## config.mk

```make
export PLATFORM = asap7
export DESIGN_NAME = ball_axis_flat
export DESIGN_NICKNAME = d
export VERILOG_FILES = /design/src/rtl/ball_axis_if.sv /design/src/rtl/ball_axis.sv /design/src/flat_wrapper.sv
export SDC_FILE = /design/constraint.sdc
export NUM_CORES = 1
export LEC_CHECK = 0
export BUFFER_PORTS_ARGS = -buffer_cell BUFx2_ASAP7_75t_R
export CORE_ASPECT_RATIO = 1.25
export CORE_MARGIN = 1
export CORE_UTILIZATION = 50
export CORNER = WC
export CTS_CLUSTER_DIAMETER = 8
export DETAILED_ROUTE_END_ITERATION = 7
export PLACE_DENSITY = 0.85
export REMOVE_ABC_BUFFERS = 1
export SYNTH_ARGS = -nofsm -noshare
export SYNTH_HDL_FRONTEND = slang
export SYNTH_SLANG_ARGS = --single-unit
```

## constraint.sdc

```tcl
# times in ps, capacitances in fF
create_clock -name i_Clk -period 684 [get_ports i_Clk]
set_input_delay 136.8 -clock i_Clk [delete_from_list [all_inputs] [get_ports i_Clk]]
set_output_delay 136.8 -clock i_Clk [all_outputs]
set_load 2 [all_outputs]
```

## src/rtl/ball_axis_if.sv

```systemverilog
// ball_axis_if -- signal bundle between a ball_axis instance and its user.
//
// Carries the scan coordinate, frame/serve/bounce controls and the ball
// status/video outputs. Clock and reset are not part of the bundle.
//
//   master : the surrounding game logic (drives i_*, observes o_*)
//   slave  : ball_axis (observes i_*, drives o_*)
//
// POS_WIDTH must match the POS_WIDTH of the connected ball_axis.

interface ball_axis_if #(
   parameter int POS_WIDTH = 9
);
   logic [POS_WIDTH-1:0] i_Scan_Pos;
   logic                 i_Scan_Valid;
   logic                 i_Frame_Tick;
   logic                 i_Serve;
   logic                 i_Serve_Dir;
   logic                 i_Bounce;

   logic                 o_Video;
   logic [POS_WIDTH-1:0] o_Pos;
   logic                 o_Dir;
   logic                 o_Moving;
   logic                 o_Hit_Low;
   logic                 o_Hit_High;

   modport master (
      output i_Scan_Pos, i_Scan_Valid, i_Frame_Tick, i_Serve, i_Serve_Dir, i_Bounce,
      input  o_Video, o_Pos, o_Dir, o_Moving, o_Hit_Low, o_Hit_High
   );

   modport slave (
      input  i_Scan_Pos, i_Scan_Valid, i_Frame_Tick, i_Serve, i_Serve_Dir, i_Bounce,
      output o_Video, o_Pos, o_Dir, o_Moving, o_Hit_Low, o_Hit_High
   );
endinterface

```

## src/rtl/ball_axis.sv

```systemverilog
// ball_axis -- single-axis ball motion and video generator for Pong.
//
// One instance per axis. Holds the ball's low-edge position and direction,
// advances it once per frame tick, and either reflects at the playfield
// edges (BOUNCE_AT_EDGES=1) or stops at the edge and reports a miss
// (BOUNCE_AT_EDGES=0). o_Video is high one cycle after the scan coordinate
// falls inside the ball.
//
// Ports:
//   i_Clk    pixel clock
//   i_Reset  synchronous, active-high reset
//   bus      ball_axis_if.slave: scan pos/valid, frame tick, serve, serve
//            direction, bounce request in; video, pos, dir, moving, hit
//            pulses out
//
// Optional feature macro: BALL_SPEEDUP_EN -- each accepted bounce raises
// the per-frame step by one, saturating at MAX_STEP. Without it the step
// is the constant STEP and no step register exists.
//
// state  | meaning
// -------+--------------------------------------------------------
// IDLE   | position frozen, frame ticks and bounce requests ignored
// MOVING | position advances by step on every frame tick

module ball_axis #(
   parameter int AXIS_LENGTH     = 480,
   parameter int BALL_SIZE       = 8,
   parameter int STEP            = 2,
   parameter int MAX_STEP        = 6,
   parameter int BOUNCE_AT_EDGES = 1,
   parameter int POS_WIDTH       = $clog2(AXIS_LENGTH)
) (
   input  logic       i_Clk,
   input  logic       i_Reset,
   ball_axis_if.slave bus
);

   localparam int POS_MAX = AXIS_LENGTH - BALL_SIZE;
   localparam int CENTRE  = POS_MAX / 2;
   // one extra bit so pos + step and pos + BALL_SIZE never wrap
   localparam int XW      = POS_WIDTH + 1;

   localparam logic [XW-1:0]        POS_MAX_X = XW'(POS_MAX);
   localparam logic [POS_WIDTH-1:0] POS_MAX_P = POS_WIDTH'(POS_MAX);
   localparam logic [POS_WIDTH-1:0] CENTRE_P  = POS_WIDTH'(CENTRE);
   localparam logic [XW-1:0]        SIZE_X    = XW'(BALL_SIZE);
   localparam logic [XW-1:0]        STEP_X    = XW'(STEP);

   typedef enum logic {
      IDLE   = 1'b0,
      MOVING = 1'b1
   } state_t;

   state_t               state_q;
   logic [POS_WIDTH-1:0] pos_q;
   logic                 dir_q;
   logic                 armed_q;
   logic                 hit_low_q;
   logic                 hit_high_q;
   logic                 video_q;
   logic [XW-1:0]        step_w;

`ifdef BALL_SPEEDUP_EN
   localparam logic [XW-1:0] MAX_STEP_X = XW'(MAX_STEP);
   logic [XW-1:0] step_q;
   assign step_w = step_q;
`else
   assign step_w = STEP_X;
`endif

   logic          bounce_acc;
   logic          dir_eff;
   logic          reach_high;
   logic          reach_low;
   logic          video_d;
   logic [XW-1:0] pos_x;
   logic [XW-1:0] scan_x;
   logic [XW-1:0] pos_up;
   logic [XW-1:0] pos_dn;

   always_comb begin
      pos_x      = {1'b0, pos_q};
      scan_x     = {1'b0, bus.i_Scan_Pos};
      bounce_acc = (state_q == MOVING) && armed_q && bus.i_Bounce;
      // a bounce in the same cycle as a tick steers that tick's move
      dir_eff    = dir_q ^ bounce_acc;
      pos_up     = pos_x + step_w;
      pos_dn     = pos_x - step_w;
      reach_high = (pos_up >= POS_MAX_X);
      reach_low  = (pos_x <= step_w);
      video_d    = bus.i_Scan_Valid && (scan_x >= pos_x) && (scan_x < pos_x + SIZE_X);
   end

   always_ff @(posedge i_Clk) begin
      if (i_Reset) begin
         state_q    <= IDLE;
         pos_q      <= CENTRE_P;
         dir_q      <= 1'b1;
         armed_q    <= 1'b1;
         hit_low_q  <= 1'b0;
         hit_high_q <= 1'b0;
         video_q    <= 1'b0;
`ifdef BALL_SPEEDUP_EN
         step_q     <= STEP_X;
`endif
      end else begin
         video_q    <= video_d;
         hit_low_q  <= 1'b0;
         hit_high_q <= 1'b0;
         if (bus.i_Serve) begin
            state_q <= MOVING;
            pos_q   <= CENTRE_P;
            dir_q   <= bus.i_Serve_Dir;
            armed_q <= 1'b1;
`ifdef BALL_SPEEDUP_EN
            step_q  <= STEP_X;
`endif
         end else if (state_q == MOVING) begin
            // one accepted bounce per frame; the tick re-arms only when
            // it did not coincide with an accepted bounce
            if (bounce_acc) begin
               armed_q <= 1'b0;
`ifdef BALL_SPEEDUP_EN
               if (step_q < MAX_STEP_X) begin
                  step_q <= step_q + 1'b1;
               end
`endif
            end else if (bus.i_Frame_Tick) begin
               armed_q <= 1'b1;
            end
            dir_q <= dir_eff;
            if (bus.i_Frame_Tick) begin
               if (dir_eff) begin
                  if (reach_high) begin
                     pos_q      <= POS_MAX_P;
                     hit_high_q <= 1'b1;
                     if (BOUNCE_AT_EDGES != 0) dir_q   <= 1'b0;
                     else                      state_q <= IDLE;
                  end else begin
                     pos_q <= pos_up[POS_WIDTH-1:0];
                  end
               end else begin
                  if (reach_low) begin
                     pos_q     <= '0;
                     hit_low_q <= 1'b1;
                     if (BOUNCE_AT_EDGES != 0) dir_q   <= 1'b1;
                     else                      state_q <= IDLE;
                  end else begin
                     pos_q <= pos_dn[POS_WIDTH-1:0];
                  end
               end
            end
         end
      end
   end

   assign bus.o_Video    = video_q;
   assign bus.o_Pos      = pos_q;
   assign bus.o_Dir      = dir_q;
   assign bus.o_Moving   = (state_q == MOVING);
   assign bus.o_Hit_Low  = hit_low_q;
   assign bus.o_Hit_High = hit_high_q;

endmodule

```

## src/flat_wrapper.sv

```systemverilog
// flat-port wrapper written by rule: the top's interface ports become plain ports
module ball_axis_flat 
#(
   parameter int AXIS_LENGTH     = 480,
   parameter int BALL_SIZE       = 8,
   parameter int STEP            = 2,
   parameter int MAX_STEP        = 6,
   parameter int BOUNCE_AT_EDGES = 1,
   parameter int POS_WIDTH       = $clog2(AXIS_LENGTH)
)
  (i_Clk, i_Reset, bus_i_Scan_Pos, bus_i_Scan_Valid, bus_i_Frame_Tick, bus_i_Serve, bus_i_Serve_Dir, bus_i_Bounce, bus_o_Video, bus_o_Pos, bus_o_Dir, bus_o_Moving, bus_o_Hit_Low, bus_o_Hit_High);
  ball_axis_if #(.POS_WIDTH(POS_WIDTH)) bus_i ();
  input  logic i_Clk;
  input  logic i_Reset;
  input wire logic [$bits(bus_i.i_Scan_Pos)-1:0] bus_i_Scan_Pos;
  input wire logic [$bits(bus_i.i_Scan_Valid)-1:0] bus_i_Scan_Valid;
  input wire logic [$bits(bus_i.i_Frame_Tick)-1:0] bus_i_Frame_Tick;
  input wire logic [$bits(bus_i.i_Serve)-1:0] bus_i_Serve;
  input wire logic [$bits(bus_i.i_Serve_Dir)-1:0] bus_i_Serve_Dir;
  input wire logic [$bits(bus_i.i_Bounce)-1:0] bus_i_Bounce;
  output wire logic [$bits(bus_i.o_Video)-1:0] bus_o_Video;
  output wire logic [$bits(bus_i.o_Pos)-1:0] bus_o_Pos;
  output wire logic [$bits(bus_i.o_Dir)-1:0] bus_o_Dir;
  output wire logic [$bits(bus_i.o_Moving)-1:0] bus_o_Moving;
  output wire logic [$bits(bus_i.o_Hit_Low)-1:0] bus_o_Hit_Low;
  output wire logic [$bits(bus_i.o_Hit_High)-1:0] bus_o_Hit_High;
  assign bus_i.i_Scan_Pos = bus_i_Scan_Pos;
  assign bus_i.i_Scan_Valid = bus_i_Scan_Valid;
  assign bus_i.i_Frame_Tick = bus_i_Frame_Tick;
  assign bus_i.i_Serve = bus_i_Serve;
  assign bus_i.i_Serve_Dir = bus_i_Serve_Dir;
  assign bus_i.i_Bounce = bus_i_Bounce;
  assign bus_o_Video = bus_i.o_Video;
  assign bus_o_Pos = bus_i.o_Pos;
  assign bus_o_Dir = bus_i.o_Dir;
  assign bus_o_Moving = bus_i.o_Moving;
  assign bus_o_Hit_Low = bus_i.o_Hit_Low;
  assign bus_o_Hit_High = bus_i.o_Hit_High;
  ball_axis #(.AXIS_LENGTH(AXIS_LENGTH), .BALL_SIZE(BALL_SIZE), .STEP(STEP), .MAX_STEP(MAX_STEP), .BOUNCE_AT_EDGES(BOUNCE_AT_EDGES), .POS_WIDTH(POS_WIDTH)) u_core (.i_Clk(i_Clk), .i_Reset(i_Reset), .bus(bus_i));
endmodule
```

==> key figures, run 1 <==
Status
  • Status: completed

Synth
  • Dominant cells by area after synthesis: DFFHQNx1, AO21x1, XNOR2x2
  • Area leader, netlist: DFFHQNx1
  • Mapped Area: 18.3 um^2
  • Synth Warn #: 1
  • Avg Synthesized Cell Area: roughly 0.12 um^2
  • Mapped Cells: about 150
  • Sequential element share of the synthesized area: 0.223
  • Yosys top cell area share: 0.223
  • Netlist cell types: 35
  • Synth Register Bits: 14

Routing
  • Final wirelength: between 300 and 400 um
  • WL per Instance: 1.65 um
  • Iter 0 DRT Violations: between 40 and 50
  • Pre-antenna DRT Iters: 4
  • Drt via density: 6.70
  • Routed via count: 1495
  • DRC viols: 0
  • Antenna-violating nets left: 0

Setup path
  • Worst reg-to-reg setup slack: approximately 230 ps
  • Worst-case reg-to-reg path depth: 6
  • Reg-to-Reg End: u_core.bus.o_Video
  • Max stage delay on crit path: ~170 ps
  • Startpoint types: flip-flop
  • CP arrival: between 300 and 400 ps
  • Crit path max fanout: 17
  • FF-to-FF Start: u_core.bus.o_Pos[4]
  • Worst endpoint required time: ~550 ps
  • CP cell instances: INVx1, BUFx2
  • WP depth: 2
  • Crit-path leading delay family: flip-flops
  • CP max stage cell: DFFHQNx1
  • Buf/Inv on CP: 2
  • Crit Path Class: flip-flop to output pin
  • Crit. Startpoint: u_core.bus.o_Pos[4]
  • Endpoint type of the worst setup path: output pin

Clock network
  • CTS tree: built
  • Worst-Skew Late Latency: approximately 65 ps
  • Number of CTS-inserted buffers: 3
  • Reg clk slew, reported paths: approximately 43 ps
  • Setup Buffers After CTS: 0
  • Clock buffer depth: 2
  • Clock Sinks: 14
  • H-tree lvl count: 1
  • Post-cts repair resize count: 0
  • Clk root buf: BUFx2
  • Hold Buf Count CTS: 0

Die
  • I/O Pins: 30
  • Die X: roughly 7.4 um
  • Total core area: approximately 35 um^2
  • Row count: 24
  • Initial Util: 0.529
  • Die area: roughly 65 um^2
  • Die Span Y: 8.77 um

GRT
  • First-pass GRT wire length: just under 600 um
  • Global route overflow: 0
  • Vias in the first global route: between 1000 and 1500
  • Largest net degree at the start of global routing: 18
  • Global Route Usage Sum: 0.0684

Power and ir drop
  • Leak pwr: approximately 250 nW
  • Pwr Total: 0.0000455 W
  • Maximum vdd ir drop: about 0.0013 V
  • Power per cell area: about 2200 nW/um^2

Flow run
  • Total of max-cap violations: 0

STA
  • Worst Skew: around 6.4 ps
  • Final worst-path cycle share: 0.700
  • Final setup viols: 0
  • RSZ-0062 raised after global routing: false
  • Max Fclk: 2090 MHz
  • Slew Viols, Final: 0
  • Worst-Margin Slew: 203 ps
  • Relative slew margins: 0.367
  • Setup TNS: 0 ps
  • Final hold violations: 0
  • Final min period: 479 ps

Worst hold path
  • Hold path cells: 2
  • Worst Min Path Start: i_Reset
  • Hold crit path type: input pin to flip-flop
  • Hold Path End: u_core.bus.o_Dir

Place
  • Routability Congestion: 0.484
  • Input/output buffers: 27
  • DP HPWL: slightly below 300 um

Cells and area
  • Number of inserted diodes: 0
  • Fraction of layout cells with a size suffix above 1: 0.429
  • Nets@finish: roughly 190
  • Final Util: 0.609
  • Area Overhead vs Synth: 15.2%
[registers in the layout, summed over array words and instances (netlist names)]
name                   cells
u_core.armed_q             1
u_core.bus.o_Dir           1
u_core.bus.o_Hit_High      1
u_core.bus.o_Hit_Low       1
u_core.bus.o_Moving        1
u_core.bus.o_Pos           8
u_core.bus.o_Video         1
[how the worst max path moves through the flow]
stage | end | slack [ps]
after floorplan | u_core.bus.o_Video | 251
after global placement | u_core.bus.o_Dir | 236
after detailed placement | u_core.bus.o_Dir | 229
after CTS | bus_o_Pos[4] | 207
after global routing | bus_o_Pos[4] | 188
final | bus_o_Pos[4] | 205
[through the flow]
| step | std cells | worst slack (ps) | instance area, um^2 | hold slack [ps] |
|---|---|---|---|---|
| after floorplan | 144 | 251 | 17.4 | 117 |
| after global placement | 219 | 236 | 20.8 | 124 |
| after detailed placement | 219 | 229 | 20.8 | 124 |
| after CTS | 223 | 207 | 21.1 | 109 |
| after global routing | 223 | 188 | 21.1 | 107 |
| final | 223 | 205 | 21.1 | 110 |
[placed cells by master, fill, tap and decap left out, types with 2 or more instances in the layout]
cell	count
OR3x1	11
DFFHQNx1	14
AND3x1	4
NOR2x1	4
OA222x2	2
AO21x1	17
OA21x2	10
OR2x2	5
AND2x2	3
OR4x1	3
AO21x2	2
XNOR2x2	7
AND4x1	6
OAI21x1	5
AO32x1	3
NAND2x1	5
OA211x2	4
AO22x1	3
AO221x1	3
BUFx2	30
INVx1	12
AOI21x1	4
AOI211x1	2
MAJx2	3
INVx2	4
[synthesized netlist by cell type, drive strengths merged]
master	count
NOR2	4
OA22	1
AND3	4
AO222	1
OA211	4
AOI211	2
AO21	19
INV	16
AO32	3
NAND3	1
OA222	2
AND5	1
AO221	3
BUF	10
OA21	10
XNOR2	8
OR2	5
NAND2	5
OAI21	5
TIELO	1
XOR2	1
AO31	1
AND2	3
DFFHQN	14
AO22	3
AND4	6
AOI21	4
OR3	11
OR4	3
MAJ	3
[metal layers]
layer	share of wire	global-route usage	vias to the layer above	wire (um)
M1	-	-	603	-
M2	0.33	0.132	781	120
M3	0.53	0.147	86	197
M4	0.081	0.0260	25	30
M5	0.054	0.0250	0	20
M6	0	0	0	0
M7	0	0	-	0
[area by class of cell]
type / instances / area, um^2
Multi-Input combinational cell: 113 / 12.5
Fill cell: 187 / 13.5
Sequential cell: 14 / 4.08
Timing Repair Buffer: 27 / 1.97
Tie cell: 1 / 0.0437
Clock buffer: 4 / 0.335
Inverter: 16 / 0.758
Tap cell: 48 / 1.40
[power breakdown]
part | leakage, nW | internal [W] | switching, W
clock | 4.71 | 0.00000558 | 0.00000647
combinational | 206 | 0.00000660 | 0.00000560
sequential | 41.6 | 0.0000197 | 0.00000134
total | 253 | 0.0000318 | 0.0000134
[kinds of logic after synthesis]
group,share of synthesized area
other,0.00239
adder cells (fa/ha/maj),0.0215
AO/OA/AOI/OAI,0.364
AND/OR/NAND/NOR,0.218
flip-flops,0.223
XOR/XNOR,0.0796
buffers and inverters,0.0916
Note: power is estimated with default switching activity, not from simulation.
==> run 2: changes to the inputs <==
==> constraint.sdc (replaced) <==
# times in ps, capacitances in fF
create_clock -name i_Clk -period 474 [get_ports i_Clk]
set_input_delay 94.8 -clock i_Clk [delete_from_list [all_inputs] [get_ports i_Clk]]
set_output_delay 94.8 -clock i_Clk [all_outputs]
set_load 2 [all_outputs]
==> key figures, run 2 (same netlist as run 1, synthesis figures left out) <==
STA
  • Final min period: about 430 ps
  • Relative slew margins: 0.565
  • RSZ-0062 raised after global routing: false
  • Worst-Margin Slew: between 100 and 150 ps
  • Slew Viols, Final: 0
  • Max Fclk: about 2300 MHz
  • Final setup viols: 0
  • Setup TNS: 0 ps
  • Final worst-path cycle share: 0.902
  • Final hold violations: 0
  • Worst Skew: between 5 and 6 ps

Routing
  • Final wirelength: just under 400 um
  • Iter 0 DRT Violations: between 70 and 80
  • DRC viols: 0
  • Routed via count: around 1600
  • Antenna-violating nets left: 0
  • WL per Instance: between 1.5 and 2 um
  • Drt via density: 6.90
  • Pre-antenna DRT Iters: 3

Setup path
  • CP max stage cell: DFFHQNx1
  • Max stage delay on crit path: roughly 130 ps
  • Crit-path leading delay family: flip-flops
  • Endpoint type of the worst setup path: flip-flop
  • CP cell instances: BUFx2, AND4x1, AO21x2, NOR2x1, AO221x1, AO21x1
  • Crit path max fanout: 10
  • Crit Path Class: flip-flop to flip-flop
  • Buf/Inv on CP: 1
  • Worst endpoint required time: ~540 ps
  • CP arrival: around 490 ps
  • Startpoint types: flip-flop

Worst hold path
  • Hold crit path type: input pin to flip-flop

Flow run
  • Total of max-cap violations: 0

Power and ir drop
  • Maximum vdd ir drop: around 0.0015 V
  • Power per cell area: just under 3000 nW/um^2
  • Leak pwr: between 200 and 300 nW

Cells and area
  • Area Overhead vs Synth: 16.6%
  • Commonest non-fill, non-tap cell in the layout: BUFx2
  • Largest register FFs: 8
  • Most frequent cells in the layout: BUFx2, AO21x1, DFFHQNx1, INVx1, OR3x1
  • Final Util: 0.616
  • Layout fillers: 190
  • Nets@finish: 197
  • Number of inserted diodes: 0
  • Seq. cell area: 4.08 um^2
  • Fraction of layout cells with a size suffix above 1: 0.441
  • Multi-input gate area: 12.5 um^2

Place
  • DP HPWL: between 300 and 400 um
  • Input/output buffers: 27
  • Routability Congestion: about 0.48

GRT
  • Vias in the first global route: roughly 1500
  • Largest net degree at the start of global routing: 12
  • Global route overflow: 0
  • Global Route Usage Sum: 0.0727
  • First-pass GRT wire length: around 630 um

Die
  • I/O Pins: 30
  • Total core area: between 30 and 40 um^2
  • Initial Util: 0.529
  • Die X: 7.41 um
  • Die area: between 60 and 70 um^2
  • Die Span Y: a little under 9 um
  • Row count: 24

Clock network
  • CTS tree: built
  • Worst-Skew Late Latency: 62 ps
  • Number of CTS-inserted buffers: 3
  • Setup Buffers After CTS: 0
  • H-tree lvl count: 1
  • Clock Sinks: 14
  • Reg clk slew, reported paths: 39 ps
  • Clock buffer depth: 2
  • Hold Buf Count CTS: 0
  • Clk root buf: BUFx2
  • Post-cts repair resize count: 0

Status
  • Status: completed
run 2: cell types whose count changed in the layout (fill, tap and decap cells not counted), sizes merged:
cell / delta
BUF: +4
run 2: final timing paths:
check                      start                  end  slack (ps)  cells past startpoint
max          u_core.bus.o_Pos[4]  u_core.bus.o_Pos[6]          46                      6
min                      i_Reset     u_core.bus.o_Dir          72                      2
max reg2reg  u_core.bus.o_Pos[4]  u_core.bus.o_Pos[6]          46                      6
min reg2reg     u_core.bus.o_Dir     u_core.bus.o_Dir         126                      2
run 2: where the power goes:
part	total, W	internal, W	switching (W)
combinational	0.0000187	0.00000965	0.00000884
clock	0.0000134	0.00000509	0.00000832
sequential	0.0000299	0.0000284	0.00000140
total	0.0000620	0.0000432	0.0000186
run 2: stage by stage:
step	total power [W]	area, um^2	hold WS [ps]	instances	worst slack [ps]
floorplan	0.0000444	17.4	109	144	41.2
global placement	0.0000490	21.1	124	224	61.0
detailed placement	0.0000495	21.1	124	224	50.8
CTS	0.0000620	21.3	70.2	227	49.9
global route	0.0000640	21.3	68.0	227	33.7
finish	0.0000620	21.3	72.0	227	46.3
run 2: routing by layer:
layer  GRT usage  wire length [um]
M7             0                 0
M6             0                 0
M5        0.0346                23
M4        0.0210                39
M3         0.151               200
M2         0.145               122
run 2: worst register-to-register path, stage by stage, from the launching register on:
cell      delay [ps]
DFFHQNx1         129
BUFx2             72
AND4x1            66
AO21x2            39
NOR2x1            34
AO221x1           57
AO21x1            34
run 2: cell type report:
type                            count  area share
Multi-Input combinational cell    113       0.586
Sequential cell                    14       0.191
Timing Repair Buffer               32       0.109
Tap cell                           48      0.0656
Inverter                           16      0.0355
Clock buffer                        3      0.0102
Tie cell                            1     0.00205
==> run 3: changes to the inputs <==
==> constraint.sdc (replaced) <==
# times in ps, capacitances in fF
create_clock -name i_Clk -period 560 [get_ports i_Clk]
set_input_delay 112 -clock i_Clk [delete_from_list [all_inputs] [get_ports i_Clk]]
set_output_delay 112 -clock i_Clk [all_outputs]
set_load 2 [all_outputs]
==> key figures, run 3 (same netlist as run 1, synthesis figures left out) <==
Routing
  • Antenna-violating nets left: 0
  • WL per Instance: 1.67 um
  • Iter 0 DRT Violations: 67
  • Routed via count: 1567
  • Pre-antenna DRT Iters: 3
  • Final wirelength: 375 um
  • Drt via density: roughly 7
  • DRC viols: 0

Die
  • I/O Pins: 30
  • Die X: between 7 and 8 um
  • Row count: 24
  • Total core area: 34.6 um^2
  • Initial Util: 0.529
  • Die area: approximately 65 um^2
  • Die Span Y: a little under 9 um

Cells and area
  • Area Overhead vs Synth: 16.0%
  • Largest register FFs: 8
  • Nets@finish: roughly 190
  • Seq. cell area: around 4.1 um^2
  • Commonest non-fill, non-tap cell in the layout: BUFx2
  • Number of inserted diodes: 0
  • Most frequent cells in the layout: BUFx2, AO21x1, DFFHQNx1, INVx1, OR3x1
  • Layout fillers: approximately 180
  • Cell Count, Final, Fillers Out: ~230
  • Multi-input gate area: between 10 and 15 um^2
  • Fraction of layout cells with a size suffix above 1: 0.435

STA
  • Slew Viols, Final: 0
  • Relative slew margins: 0.455
  • Setup TNS: 0 ps
  • Worst-Margin Slew: 175 ps
  • Final worst-path cycle share: 0.802
  • Final setup viols: 0
  • Worst Skew: 4.72 ps
  • RSZ-0062 raised after global routing: false
  • Worst hold slack: approximately 84 ps
  • Final hold violations: 0
  • Max Fclk: ~2200 MHz
  • Final min period: 449 ps

GRT
  • Vias in the first global route: between 1000 and 1500
  • Global Route Usage Sum: 0.0698
  • Global route overflow: 0
  • Largest net degree at the start of global routing: 16
  • First-pass GRT wire length: 605 um

Setup path
  • Reg-to-Reg End: u_core.bus.o_Pos[6]
  • CP max stage cell: DFFHQNx1
  • Worst-case reg-to-reg path depth: 6
  • Crit. Startpoint: u_core.bus.o_Pos[5]
  • Worst endpoint required time: 448 ps
  • CP arrival: ~340 ps
  • Startpoint types: flip-flop
  • Worst reg-to-reg setup slack: around 110 ps
  • Crit Path Class: flip-flop to output pin
  • Worst setup path end: bus_o_Pos[5]
  • CP cell instances: INVx1, BUFx2
  • Crit path max fanout: 15
  • Max stage delay on crit path: around 160 ps
  • FF-to-FF Start: u_core.bus.o_Pos[4]
  • Endpoint type of the worst setup path: output pin

Power and ir drop
  • Pwr Total: between 0.00005 and 0.00006 W
  • Maximum vdd ir drop: about 0.0013 V
  • Power per cell area: about 2600 nW/um^2
  • Leak pwr: 256 nW

Worst hold path
  • Hold crit path type: input pin to flip-flop
  • Worst Min Path Start: bus_i_Serve_Dir

Place
  • Routability Congestion: between 0.4 and 0.5
  • DP HPWL: 302 um
  • Post-Place Cells: around 220
  • Input/output buffers: 27

Clock network
  • Clk root buf: BUFx2
  • H-tree lvl count: 1
  • Hold Buf Count CTS: 0
  • Clock Sinks: 14
  • Setup Buffers After CTS: 0
  • Post-cts repair resize count: 0
  • Worst-Skew Late Latency: between 60 and 70 ps
  • Reg clk slew, reported paths: between 40 and 50 ps
  • Clock buffer depth: 2
  • Number of CTS-inserted buffers: 3
  • CTS tree: built

Status
  • Status: completed

Flow run
  • Total of max-cap violations: 0
==> run 3: layout make-up <==
class	instances	area share
inverters	16	0.0357
clock buffers	4	0.0158
repair buffers	29	0.0995
flip-flops and latches	14	0.192
multi-input cells	113	0.589
tie cells	1	0.00206
well taps	48	0.0659
==> run 3: metrics by stage <==
step,area [um^2],setup slack [ps],util
floorplan,17.4,127,-
global placement,20.9,134,0.604
detailed placement,20.9,126,0.604
CTS,21.2,113,0.613
global route,21.2,101,0.613
finish,21.2,111,0.613
==> run 3: how the worst min path moves through the flow <==
stage / endpoint / slack [ps] / depth (start not counted)
2_1_floorplan: u_core.bus.o_Dir / 117 / 2
5_1_grt: u_core.bus.o_Dir / 81 / 2
4_1_cts: u_core.bus.o_Dir / 84 / 2
6_report: u_core.bus.o_Dir / 84 / 2
3_5_place_dp: u_core.bus.o_Dir / 128 / 2
3_3_place_gp: u_core.bus.o_Dir / 124 / 2
==> run 3: report_power, final <==
group | total, W | switching, W | internal, W
registers | 0.0000255 | 0.00000146 | 0.0000240
clock network | 0.0000148 | 0.00000793 | 0.00000681
logic | 0.0000155 | 0.00000719 | 0.00000812
total | 0.0000558 | 0.0000166 | 0.0000389
==> run 3: critical path, delay by kind of cell (launching register included) <==
family / cells / cell delay (ps)
flip-flops: 1 / 155
buffers and inverters: 2 / 116
==> run 3: metal layers <==
layer / share of wire / GRT usage / routed length, um
M7: 0 / 0 / 0
M6: 0 / 0 / 0
M5: 0.053 / 0.0295 / 20
M4: 0.096 / 0.0186 / 36
M3: 0.53 / 0.150 / 198
M2: 0.32 / 0.138 / 120
